File: src/rtl/calc_pkg.sv
// Shared types and sizing helpers for the button accumulator calculator.
package calc_pkg;

  localparam int unsigned DEF_WIDTH = 16;
  localparam int unsigned DEF_DEPTH = 4;
  localparam int unsigned SHAMT_W   = $clog2(DEF_WIDTH);
  localparam int unsigned CNT_W     = $clog2(DEF_DEPTH + 1);

  typedef enum logic [2:0] {
    OP_AND = 3'b000,
    OP_OR  = 3'b001,
    OP_ADD = 3'b010,
    OP_SUB = 3'b011,
    OP_LT  = 3'b100,
    OP_LSL = 3'b101,
    OP_ASR = 3'b110,
    OP_XOR = 3'b111
  } op_e;

  function automatic int unsigned shamt_width(input int unsigned width);
    return $clog2(width);
  endfunction

  function automatic int unsigned cnt_width(input int unsigned depth);
    return $clog2(depth + 1);
  endfunction

endpackage

File: src/rtl/calc_acc_undo_if.sv
// Board-side signal bundle: buttons and switches in, LED bank and flags out.
interface calc_acc_undo_if #(
  parameter int unsigned WIDTH = 16,
  parameter int unsigned DEPTH = 4
);
  localparam int unsigned CNT_W = $clog2(DEPTH + 1);

  logic             btnl;
  logic             btnc;
  logic             btnr;
  logic             btnd;
  logic             btn_undo;
  logic [WIDTH-1:0] sw;
  logic [WIDTH-1:0] led;
  logic             ovf;
  logic             zero;
  logic [CNT_W-1:0] undo_cnt;

  modport master (
    output btnl, btnc, btnr, btnd, btn_undo, sw,
    input  led, ovf, zero, undo_cnt
  );

  modport slave (
    input  btnl, btnc, btnr, btnd, btn_undo, sw,
    output led, ovf, zero, undo_cnt
  );
endinterface

File: src/rtl/calc_alu.sv
// Combinational ALU: one result per op select, plus signed overflow for ADD/SUB.
module calc_alu
  import calc_pkg::*;
#(
  parameter int unsigned WIDTH = 16
) (
  input  logic [WIDTH-1:0] a,
  input  logic [WIDTH-1:0] b,
  input  op_e              op,
  output logic [WIDTH-1:0] result,
  output logic             ovf
);
  localparam int unsigned SH_W = shamt_width(WIDTH);

  logic [WIDTH-1:0] sum;
  logic [WIDTH-1:0] diff;
  logic [SH_W-1:0]  shamt;
  logic             lt;

  assign sum   = a + b;
  assign diff  = a - b;
  assign shamt = b[SH_W-1:0];
  assign lt    = $signed(a) < $signed(b);

  always_comb begin
    result = '0;
    ovf    = 1'b0;
    case (op)
      OP_AND: result = a & b;
      OP_OR:  result = a | b;
      OP_ADD: begin
        result = sum;
        ovf    = (a[WIDTH-1] == b[WIDTH-1]) && (sum[WIDTH-1] != a[WIDTH-1]);
      end
      OP_SUB: begin
        result = diff;
        ovf    = (a[WIDTH-1] != b[WIDTH-1]) && (diff[WIDTH-1] != a[WIDTH-1]);
      end
      OP_LT:  result = {{(WIDTH-1){1'b0}}, lt};
      OP_LSL: result = a << shamt;
      OP_ASR: result = WIDTH'($signed(a) >>> shamt);
      OP_XOR: result = a ^ b;
      default: result = '0;
    endcase
  end
endmodule

File: src/rtl/calc_acc_undo.sv
// Accumulator calculator: edge-triggered execute and undo over a circular history.
module calc_acc_undo
  import calc_pkg::*;
#(
  parameter int unsigned WIDTH = 16,
  parameter int unsigned DEPTH = 4
) (
  input logic            clk,
  input logic            btnu,
  calc_acc_undo_if.slave bus
);
  localparam int unsigned CNT_W = cnt_width(DEPTH);
  localparam int unsigned PTR_W = (DEPTH > 1) ? $clog2(DEPTH) : 1;
  localparam logic [PTR_W-1:0] LAST  = PTR_W'(DEPTH - 1);
  localparam logic [CNT_W-1:0] FULL  = CNT_W'(DEPTH);

  logic             btnd_q;
  logic             undo_q;
  logic [WIDTH-1:0] acc_q, acc_d;
  logic             ovf_q, ovf_d;
  logic [PTR_W-1:0] head_q, head_d;
  logic [PTR_W-1:0] top_idx;
  logic [CNT_W-1:0] cnt_q, cnt_d;
  logic [WIDTH-1:0] hist [DEPTH];

  logic             exec_c;
  logic             undo_c;
  op_e              op_c;
  logic [WIDTH-1:0] alu_res;
  logic             alu_ovf;

  // Execute beats undo: a coincident undo edge is simply dropped.
  assign exec_c  = bus.btnd & ~btnd_q;
  assign undo_c  = bus.btn_undo & ~undo_q & (cnt_q != '0) & ~exec_c;
  assign op_c    = op_e'({bus.btnl, bus.btnc, bus.btnr});
  assign top_idx = (head_q == '0) ? LAST : head_q - PTR_W'(1);

  calc_alu #(.WIDTH(WIDTH)) u_alu (
    .a      (acc_q),
    .b      (bus.sw),
    .op     (op_c),
    .result (alu_res),
    .ovf    (alu_ovf)
  );

  // Next-state for accumulator, flag and history bookkeeping.
  always_comb begin
    acc_d  = acc_q;
    ovf_d  = ovf_q;
    head_d = head_q;
    cnt_d  = cnt_q;
    if (exec_c) begin
      acc_d  = alu_res;
      ovf_d  = alu_ovf;
      head_d = (head_q == LAST) ? '0 : head_q + PTR_W'(1);
      cnt_d  = (cnt_q == FULL) ? cnt_q : cnt_q + CNT_W'(1);
    end else if (undo_c) begin
      acc_d  = hist[top_idx];
      ovf_d  = 1'b0;
      head_d = top_idx;
      cnt_d  = cnt_q - CNT_W'(1);
    end
  end

  always_ff @(posedge clk) begin
    if (btnu) begin
      btnd_q <= 1'b0;
      undo_q <= 1'b0;
      acc_q  <= '0;
      ovf_q  <= 1'b0;
      head_q <= '0;
      cnt_q  <= '0;
    end else begin
      btnd_q <= bus.btnd;
      undo_q <= bus.btn_undo;
      acc_q  <= acc_d;
      ovf_q  <= ovf_d;
      head_q <= head_d;
      cnt_q  <= cnt_d;
    end
  end

  // History storage is plain RAM; validity is tracked by cnt_q alone.
  always_ff @(posedge clk) begin
    if (!btnu && exec_c) hist[head_q] <= acc_q;
  end

  assign bus.led      = acc_q;
  assign bus.ovf      = ovf_q;
  assign bus.undo_cnt = cnt_q;
  assign bus.zero     = (acc_q == '0);
endmodule

File: src/flat_wrapper.sv
// flat-port wrapper written by rule: the top's interface ports become plain ports
module calc_acc_undo_flat import calc_pkg::*;
#(
  parameter int unsigned WIDTH = 16,
  parameter int unsigned DEPTH = 4
)
  (clk, btnu, bus_btnl, bus_btnc, bus_btnr, bus_btnd, bus_btn_undo, bus_sw, bus_led, bus_ovf, bus_zero, bus_undo_cnt);
  calc_acc_undo_if #(.WIDTH(WIDTH), .DEPTH(DEPTH)) bus_i ();
  input logic clk;
  input logic btnu;
  input wire logic [$bits(bus_i.btnl)-1:0] bus_btnl;
  input wire logic [$bits(bus_i.btnc)-1:0] bus_btnc;
  input wire logic [$bits(bus_i.btnr)-1:0] bus_btnr;
  input wire logic [$bits(bus_i.btnd)-1:0] bus_btnd;
  input wire logic [$bits(bus_i.btn_undo)-1:0] bus_btn_undo;
  input wire logic [$bits(bus_i.sw)-1:0] bus_sw;
  output wire logic [$bits(bus_i.led)-1:0] bus_led;
  output wire logic [$bits(bus_i.ovf)-1:0] bus_ovf;
  output wire logic [$bits(bus_i.zero)-1:0] bus_zero;
  output wire logic [$bits(bus_i.undo_cnt)-1:0] bus_undo_cnt;
  assign bus_i.btnl = bus_btnl;
  assign bus_i.btnc = bus_btnc;
  assign bus_i.btnr = bus_btnr;
  assign bus_i.btnd = bus_btnd;
  assign bus_i.btn_undo = bus_btn_undo;
  assign bus_i.sw = bus_sw;
  assign bus_led = bus_i.led;
  assign bus_ovf = bus_i.ovf;
  assign bus_zero = bus_i.zero;
  assign bus_undo_cnt = bus_i.undo_cnt;
  calc_acc_undo #(.WIDTH(WIDTH), .DEPTH(DEPTH)) u_core (.clk(clk), .btnu(btnu), .bus(bus_i));
endmodule
File: config.mk
export PLATFORM = ihp-sg13g2
export DESIGN_NAME = calc_acc_undo_flat
export DESIGN_NICKNAME = d
export VERILOG_FILES = /design/src/rtl/calc_pkg.sv /design/src/rtl/calc_acc_undo_if.sv /design/src/rtl/calc_alu.sv /design/src/rtl/calc_acc_undo.sv /design/src/flat_wrapper.sv
export SDC_FILE = /design/constraint.sdc
export NUM_CORES = 1
export LEC_CHECK = 0
export BUFFER_PORTS_ARGS = -buffer_cell sg13g2_buf_2
export CORE_MARGIN = 20
export CORE_UTILIZATION = 50
export CTS_CLUSTER_DIAMETER = 200
export DETAILED_ROUTE_END_ITERATION = 6
export PLACE_DENSITY = 0.77
export SKIP_LAST_GASP = 1
export SLEW_MARGIN = 30
export SYNTH_ARGS = -nofsm -noshare
export SYNTH_HDL_FRONTEND = slang
export SYNTH_SLANG_ARGS = --single-unit
File: constraint.sdc
create_clock -name clk -period 1.7 [get_ports clk]
set_clock_uncertainty 0.05 [all_clocks]
set_input_delay 0 -clock clk [delete_from_list [all_inputs] [get_ports clk]]
set_output_delay 0 -clock clk [all_outputs]
set_load 0.1 [all_outputs]
==> metrics, run 1 <==
CTS HTree Levels=4; wire per inst=26.9 µm; Metal4 wire length=2.58 mm; antenna-violating nets left=0; FP Rows=42; FMAX=between 500 and 600 MHz; Critical Path RT=approximately 1.8 ns; core area=26100 µm²; PwrDens=469 nW/µm²; RSZ-0062 raised after global routing=yes; largest net degree at the start of global routing=17; Final Max Tran Viols=0; post-synthesis xor/xnor area fraction=3.44%; Num CTS Buffers=17; Synth Flop Type=dfrbpq_1; CTS tree=built; max-fanout violation count=1; Worst Setup End Kind=flop; antenna cells=0; initial antenna violation count=0; crit path max fanout=4; Reg clk slew, reported paths=approximately 0.030 ns; Vias/cell=6.40; total number of vias=roughly 7900; Iter 0 DRT Violations=527; Period Utilization, post-route=115%; cell repeated most along the worst path=a221oi_1; Relative slew margins=between 70 and 80%; largest family of logic cells by synthesized area=simple AND/OR/NAND/NOR gates; Area Overhead vs Synth=23.3%; Well-Tap Cells=0; leakage=679 nW; worst path cell trace=nand2b_2 > a221oi_1 > buf_2 > o21ai_1 > nand3_1 > or3_1 > a221oi_1 > buf_2 > nand3b_1 > nand3_1 > buf_2 > xnor2_1 > a221oi_1 > a221oi_1; slowest CP cell=dfrbpq_2; critical path type=flop to flop; Peak supply drop=~16000 µV; final hold violation count=0; Total Die Area=41800 µm²; Max-cap violations=0; R2R cell count=14; Yosys warning total=1; clock buffer depth=2; Synth Instances=937; Layout Cells excl Fill=1239; layout net count=1253; GR Util All Layers=a little over a tenth; share of post-route cells with drive strength above 1=11.8%; drt drc=0; fin crit period=1.96 ns; failing checks=max-fanout violations, negative setup slack; width of the die=204 µm; clk root buf=buf_8; global-route wire length before repair=51.4 mm; DRT Wirelength=33.4 mm; post-synth cell types=34; Hold WC Path Type=primary input to flop; most frequent cells in the layout=buf_1, o21ai_1, tiehi; compound-cell area share of the yosys netlist=17.4%; simple-gate share of the synthesized area=21.5%; RePlAce Congestion=roughly 0.58; 1st-pass router iterations=5; number of synthesized register bits=just under 90; Cell Area, Placed=15400 µm²; Max stage delay on crit path=0.19 ns; Layout Utilization=63.9%; WP data arrival=2.08 ns; Final Instance Area=between 15000 and 20000 µm²; vias in the first global route=7678; Tightest Pin Transition=~0.55 ns; clock sink count=88; later-pin clock latency in the skew report=0.31 ns; sequential area share after synthesis=31.9%; post-synthesis mux area share=18.2%; Final WS setup=-0.258 ns; Final setup violation count=13; Place WS=-0.241 ns; DP HPWL=26.4 mm; I/O pins=44; Syn Area/Cell=14.4 µm²; Routed Metal2 length=16.3 mm; PortBufs=between 40 and 50; Netlist Area Pre-Place=13500 µm²; status=complete, but fails checks; placed cell count=1185; total power=7.81 mW; Startpoint Class=flop; most common cell after layout, fill and taps aside=buf_1; initial core utilization=51.9%; WL Metal3=14.4 mm; Die Span Y=204 µm; Hold Path Cell Cnt=5; grt total ovfl=0
-- synth_stat cells, types with 9 or more instances --
| cell type | number | area share (%) |
|---|---|---|
| nand3_1 | 26 | 1.7 |
| or2_1 | 9 | 0.60 |
| xor2_1 | 9 | 0.97 |
| a21o_1 | 12 | 1.1 |
| nand2b_1 | 29 | 1.9 |
| dfrbpq_1 | 88 | 32 |
| inv_1 | 30 | 1.2 |
| o21ai_1 | 99 | 6.6 |
| buf_1 | 87 | 4.7 |
| buf_2 | 10 | 0.67 |
| a22oi_1 | 25 | 2.0 |
| nand3b_1 | 9 | 0.85 |
| a21oi_1 | 62 | 4.2 |
| nor2_1 | 91 | 4.9 |
| nand2_1 | 86 | 4.6 |
| nor3_1 | 29 | 1.9 |
| mux4_1 | 24 | 6.8 |
| and2_1 | 11 | 0.74 |
| nor2b_1 | 31 | 2.1 |
| xnor2_1 | 23 | 2.5 |
| a221oi_1 | 32 | 3.4 |
| mux2_1 | 85 | 11 |
-- sequential cells by signal, indices dropped and copies added (netlist names) --
| register | flops |
|---|---|
| u_core.hist | 64 |
| u_core.bus.undo_cnt | 3 |
| u_core.head_q | 2 |
| u_core.btnd_q | 1 |
| u_core.bus.led | 16 |
| u_core.undo_q | 1 |
| u_core.bus.ovf | 1 |
-- cell families after synthesis --
logic type | Yosys count
XOR/XNOR | 32
other | 1
multiplexers | 109
buffers and inverters | 133
flip-flops | 88
AND/OR/NAND/NOR | 344
AO/OA/AOI/OAI | 230
-- through the flow --
stage,setup TNS (ns),hold slack (ns)
global placement,-1.64,0.105
global route,-3.57,0.0340
finish,-1.96,0.0459
floorplan,-1.77,0.0416
CTS,-1.63,0.00402
detailed placement,-1.88,0.107
-- routing by layer --
layer   vias to the layer above  global-route usage (%)  share of wire, %
Metal1                     3899                       -                 -
Metal2                     3589                    26.2                49
Metal3                      419                    16.6                43
Metal4                       17                   0.560               7.7
Metal5                        -                  0.0415              0.26
-- cell type report --
| class | instances | area (µm²) |
|---|---|---|
| tie | 88 | 639 |
| fill | 1378 | 9410 |
| inverter | 30 | 165 |
| clock inverter | 8 | 43.5 |
| sequential | 88 | 4330 |
| timing repair buffer | 290 | 2380 |
| multi-input combinational | 715 | 8320 |
| clock buffer | 20 | 771 |
-- what timing repair did --
action,4_1_cts,5_1_grt
resized for setup,15,39
setup buffers,14,24
hold endpoints to repair,5,1
pin swaps,26,47
setup endpoints to repair,15,18
hold buffers,3,1
cloned,0,0
-- power by group --
part	total [mW]	switching, mW	internal (mW)
Clock	2.16	0.714	1.44
Sequential	3.62	0.173	3.44
Combinational	2.04	1.09	0.949
Total	7.81	1.98	5.84
-- worst paths after layout --
kind | slack, ns | endpoint | start
hold / removal | 0.05 | u_core.bus.ovf | bus_sw[15]
hold reg to reg | 0.24 | u_core.hist[3][1] | u_core.hist[3][1]
setup / recovery | -0.26 | u_core.bus.led[15] | u_core.bus.led[5]
setup reg to reg | -0.26 | u_core.bus.led[15] | u_core.bus.led[5]
-- worst max-delay path, delay by kind of cell (launching register included) --
family	cells	cell delay, ns
AOI/OAI and AO/OA	5	0.59
buffers and inverters	3	0.33
and+or+nand+nor	5	0.58
DFF	1	0.19
xor gates and xnor gates	1	0.09
(Power assumes the default switching activity.)
==> run 2: changes to the inputs <==
--- a/config.mk
+++ b/config.mk
@@ -7,10 +7,10 @@
 export LEC_CHECK = 0
 export BUFFER_PORTS_ARGS = -buffer_cell sg13g2_buf_2
 export CORE_MARGIN = 20
-export CORE_UTILIZATION = 50
+export CORE_UTILIZATION = 55
 export CTS_CLUSTER_DIAMETER = 200
 export DETAILED_ROUTE_END_ITERATION = 6
-export PLACE_DENSITY = 0.77
+export PLACE_DENSITY = 0.83
 export SKIP_LAST_GASP = 1
 export SLEW_MARGIN = 30
 export SYNTH_ARGS = -nofsm -noshare
==> metrics, run 2 (synthesis results as in run 1) <==
global-route wire length before repair=52.7 mm; Max-cap violations=0; crit path max fanout=4; layout net count=approximately 1300; width of the die=a little under 200 µm; RSZ-0062 raised after global routing=yes; Int Pwr=5.84 mW; Routed Metal2 length=16.5 mm; Biggest register=u_core.hist; Hold WC Path Type=primary input to flop; CTS tree=built; status=complete, but fails checks; largest net degree at the start of global routing=17; Period Utilization, post-route=116%; core area=23700 µm²; placed cell count=1169; Total Die Area=38700 µm²; clock sink count=about 90; Final Max Tran Viols=0; Metal4 wire length=about 3.4 mm; initial core utilization=57.1%; Cell Area, Placed=15300 µm²; WP data arrival=2.08 ns; most frequent cells in the layout=buf_1, o21ai_1, nor2_1, tiehi, mux2_1; Tightest Pin Transition=0.452 ns; FMAX=505 MHz; total number of vias=8173; Layout Cells excl Fill=1244; Relative slew margins=slightly above 80%; RePlAce Congestion=0.552; Reg clk slew, reported paths=0.03 ns; combinational power share=25.9%; Iter 0 DRT Violations=886; critical path type=flop to flop; leakage=542 nW; CTS HTree Levels=4; sw power=2.01 mW; share of post-route cells with drive strength above 1=approximately 11%; slowest CP cell=dfrbpq_2; Num CTS Buffers=17; failing checks=max-fanout violations, negative setup slack; Die Span Y=just under 200 µm; Startpoint Class=flop; max reg flops=64; Worst Setup End Kind=flop; grt total ovfl=0; Vias/cell=between 6 and 7; Critical Path RT=1.80 ns; Peak supply drop=18700 µV; DP HPWL=26.2 mm; later-pin clock latency in the skew report=0.30 ns; Final Instance Area=16600 µm²; final hold violation count=0; most common cell after layout, fill and taps aside=buf_1; switching share of power=between 20% and 30%; clk root buf=buf_8; GR Util All Layers=11.7%; PwrDens=473 nW/µm²; vias in the first global route=7698; fin crit period=about 2 ns; DRT Wirelength=34.4 mm; Reg power frac=46.2%; WL Metal3=14.3 mm; drt drc=0; clock share of power=27.8%; 1st-pass router iterations=5; Final setup violation count=14; Final WS setup=-0.280 ns; max-fanout violation count=1; I/O pins=44; PortBufs=43; FP Rows=40; Area Overhead vs Synth=23.0%; antenna-violating nets left=0; Well-Tap Cells=0; wire per inst=27.6 µm; antenna cells=0; WHS=0.0568 ns; clock buffer depth=2; worst path cell trace=and2_1 > a221oi_1 > buf_2 > o21ai_1 > and3_2 > a22oi_1 > a22oi_1 > o21ai_1 > nand3_1 > buf_2 > a221oi_1 > o21ai_1 > a221oi_1; initial antenna violation count=0; reg2reg setup slack=-0.28 ns; Max stage delay on crit path=0.21 ns
[run 2: cell count changes in the layout (fill, tap and decap cells not counted), sizes merged]
cell / previous run / this run
buf: 306 / 311
[run 2: timing repair]
action | CTS | global route
hold buffers | 4 | 0
setup endpoints to repair | 13 | 17
setup buffers | 43 | 8
resized for setup | 19 | 20
pin swaps | 51 | 40
hold endpoints to repair | 7 | 0
gates cloned | 0 | 0
[run 2: power groups by stage]
stage | Clock [mW] | Combinational [mW] | Sequential, mW
final | 2.19 | 2.04 | 3.63
after global placement | 0 | 1.87 | 3.62
after CTS | 2.20 | 1.98 | 3.63
after detailed placement | 0 | 1.90 | 3.65
after global routing | 2.29 | 2.18 | 3.66
after floorplan | 0 | 1.32 | 3.73
[run 2: area by class of cell]
| type | count | area, µm² |
|---|---|---|
| fill | 1135 | 7040 |
| clock inverter | 8 | 43.5 |
| multi-input combinational | 715 | 8300 |
| timing repair buffer | 291 | 2340 |
| tie | 88 | 639 |
| clock buffer | 24 | 800 |
| sequential | 88 | 4330 |
| inverter | 30 | 163 |
[run 2: worst max-delay path, delay by kind of cell (launching register included)]
family | cells | cell delay (ns)
AOI/OAI and AO/OA | 8 | 1.00
buffers and inverters | 2 | 0.23
DFF | 1 | 0.21
and+or+nand+nor | 3 | 0.35
[run 2: path summary, 6_finish.rpt]
kind / start / depth (start not counted) / end
setup / recovery: u_core.bus.led[0] / 13 / u_core.bus.led[15]
hold / removal: bus_sw[14] / 4 / u_core.bus.led[15]
setup reg to reg: u_core.bus.led[0] / 13 / u_core.bus.led[15]
hold reg to reg: u_core.hist[3][15] / 2 / u_core.hist[3][15]
[run 2: stage by stage]
stage                     TNS [ns]  setup WS, ns  util, %  power [mW]
after floorplan              -1.77        -0.280        -        5.05
after global placement      -0.947        -0.162     64.6        5.49
after detailed placement     -1.42        -0.202     64.6        5.55
after CTS                    -1.62        -0.206     70.0        7.81
after global routing         -4.49        -0.390     70.2        8.13
final                        -2.78        -0.280     70.2        7.85
[run 2: routing by layer]
layer	track usage, %	up-vias	share of wire, %
Metal4	0.538	20	9.8
Metal2	30.2	3689	48
Metal3	17.6	560	42
Metal1	-	3904	-
Metal5	0	-	0.45
==> run 3: changes to the inputs <==
==> constraint.sdc (replaced) <==
create_clock -name clk -period 1.76 [get_ports clk]
set_clock_uncertainty 0.05 [all_clocks]
set_input_delay 0 -clock clk [delete_from_list [all_inputs] [get_ports clk]]
set_output_delay 0 -clock clk [all_outputs]
set_load 0.1 [all_outputs]
==> metrics, run 3 (synthesis results as in run 1) <==
Vias/cell=6.63; total number of vias=8110; drt drc=0; Final WS setup=-0.255 ns; Num CTS Buffers=17; share of post-route cells with drive strength above 1=10.5%; Max stage delay on crit path=0.19 ns; Max-cap violations=0; Biggest register=u_core.hist; max-fanout violation count=1; Period Utilization, post-route=115%; Reg clk slew, reported paths=0.03 ns; Iter 0 DRT Violations=between 700 and 800; most frequent cells in the layout=buf_1, o21ai_1, nor2_1, tiehi, nand2_1; PortBufs=43; Well-Tap Cells=0; PwrDens=461 nW/µm²; I/O pins=44; antenna-violating nets left=0; Final Max Tran Viols=0; TNS Setup=-1.37 ns; width of the die=just under 200 µm; clock buffer depth=2; Cell Area, Placed=about 15000 µm²; global-route wire length before repair=52.6 mm; CTS HTree Levels=4; Peak supply drop=23200 µV; Die Span Y=197 µm; leakage=547 nW; slowest CP cell=dfrbpq_2; 1st-pass router iterations=5; worst path cell trace=or2_1 > a221oi_1 > buf_2 > o21ai_1 > and3_2 > a22oi_1 > a22oi_1 > o21ai_1 > nand3_1 > buf_2 > nand3_1 > nand3b_1 > a221oi_1; CP bufs+invs=2; core area=roughly 24000 µm²; status=complete, but fails checks; FMAX=496 MHz; FP Rows=40; WP data arrival=2.12 ns; RSZ-0062 raised after global routing=yes; DRT Wirelength=~34 mm; fin crit period=2.02 ns; Startpoint Class=flop; Layout Utilization=69.6%; Worst Setup End Kind=flop; clock sink count=88; GR Util All Layers=11.7%; wire per inst=28.1 µm; Hold WC Path Type=primary input to flop; critical path type=flop to flop; Place WS=-0.260 ns; layout net count=1233; crit path max fanout=4; max reg flops=64; antenna cells=0; Final setup violation count=11; Area Overhead vs Synth=21.8%; DP HPWL=26.4 mm; grt total ovfl=0; initial core utilization=57.1%; largest net degree at the start of global routing=17; CTS tree=built; vias in the first global route=7697; total power=~7.6 mW; most common cell after layout, fill and taps aside=buf_1; Relative slew margins=82.0%; Critical Path RT=1.86 ns; placed cell count=between 1000 and 1500; initial antenna violation count=0; Layout fillers=1151; final hold violation count=0; CP delay by family, top=compound AO/OA/AOI/OAI gates; Total Die Area=38700 µm²; later-pin clock latency in the skew report=0.31 ns; Tightest Pin Transition=0.452 ns; failing checks=max-fanout violations, negative setup slack; Final Instance Area=16500 µm²; Layout Cells excl Fill=about 1200; WHS=0.0503 ns; RePlAce Congestion=between 0.6 and 0.7; clk root buf=buf_8
==> run 3: cell types whose count changed in the layout (fill, tap and decap cells not counted), moves of 2 or more <==
cell | before | now
mux2_2 | 0 | 2
nand2_1 | 82 | 85
mux2_1 | 85 | 83
buf_1 | 212 | 197
buf_2 | 77 | 71
nand2_2 | 4 | 1
==> run 3: path summary, 6_finish.rpt <==
kind	start	cells past startpoint	endpoint	slack [ns]
setup / recovery	u_core.bus.led[1]	13	u_core.bus.led[14]	-0.26
hold / removal	bus_sw[14]	4	u_core.bus.led[15]	0.05
setup reg to reg	u_core.bus.led[1]	13	u_core.bus.led[14]	-0.26
hold reg to reg	u_core.hist[3][9]	2	u_core.hist[3][9]	0.24
==> run 3: what timing repair did <==
action                     CTS  global route
setup buffers               26             8
hold buffers                 5             0
gates resized for setup     10            26
hold endpoints to repair    10             0
pin swaps                   32            34
setup endpoints to repair   12            16
==> run 3: routing by layer <==
layer	vias up	track usage, %	wire length [µm]
Metal1	3857	-	-
Metal2	3684	30.1	16200
Metal3	548	17.6	14300
Metal4	21	0.766	3720
Metal5	-	0	122
==> run 3: report_power, final <==
part,switching [mW],total [mW],internal [mW]
Combinational,1.06,1.95,0.889
Sequential,0.179,3.50,3.32
Clock,0.701,2.12,1.42
==> run 3: area by class of cell <==
| cell class | instances | area [µm²] | area share [%] |
|---|---|---|---|
| Tie cell | 88 | 639 | 3.88 |
| Clock buffer | 24 | 800 | 4.86 |
| Inverter | 30 | 163 | 0.992 |
| Sequential cell | 88 | 4330 | 26.3 |
| Clock inverter | 8 | 43.5 | 0.265 |
| Multi-Input combinational cell | 715 | 8300 | 50.4 |
| Timing Repair Buffer | 270 | 2180 | 13.3 |
==> run 3: worst register-to-register path: cells and delay by family (launching register included) <==
family                 cells  stage delay [ns]
AO/OA/AOI/OAI              6             0.82
AND/OR/NAND/NOR            5             0.56
buffers and inverters      2             0.26
flip-flops                 1             0.19
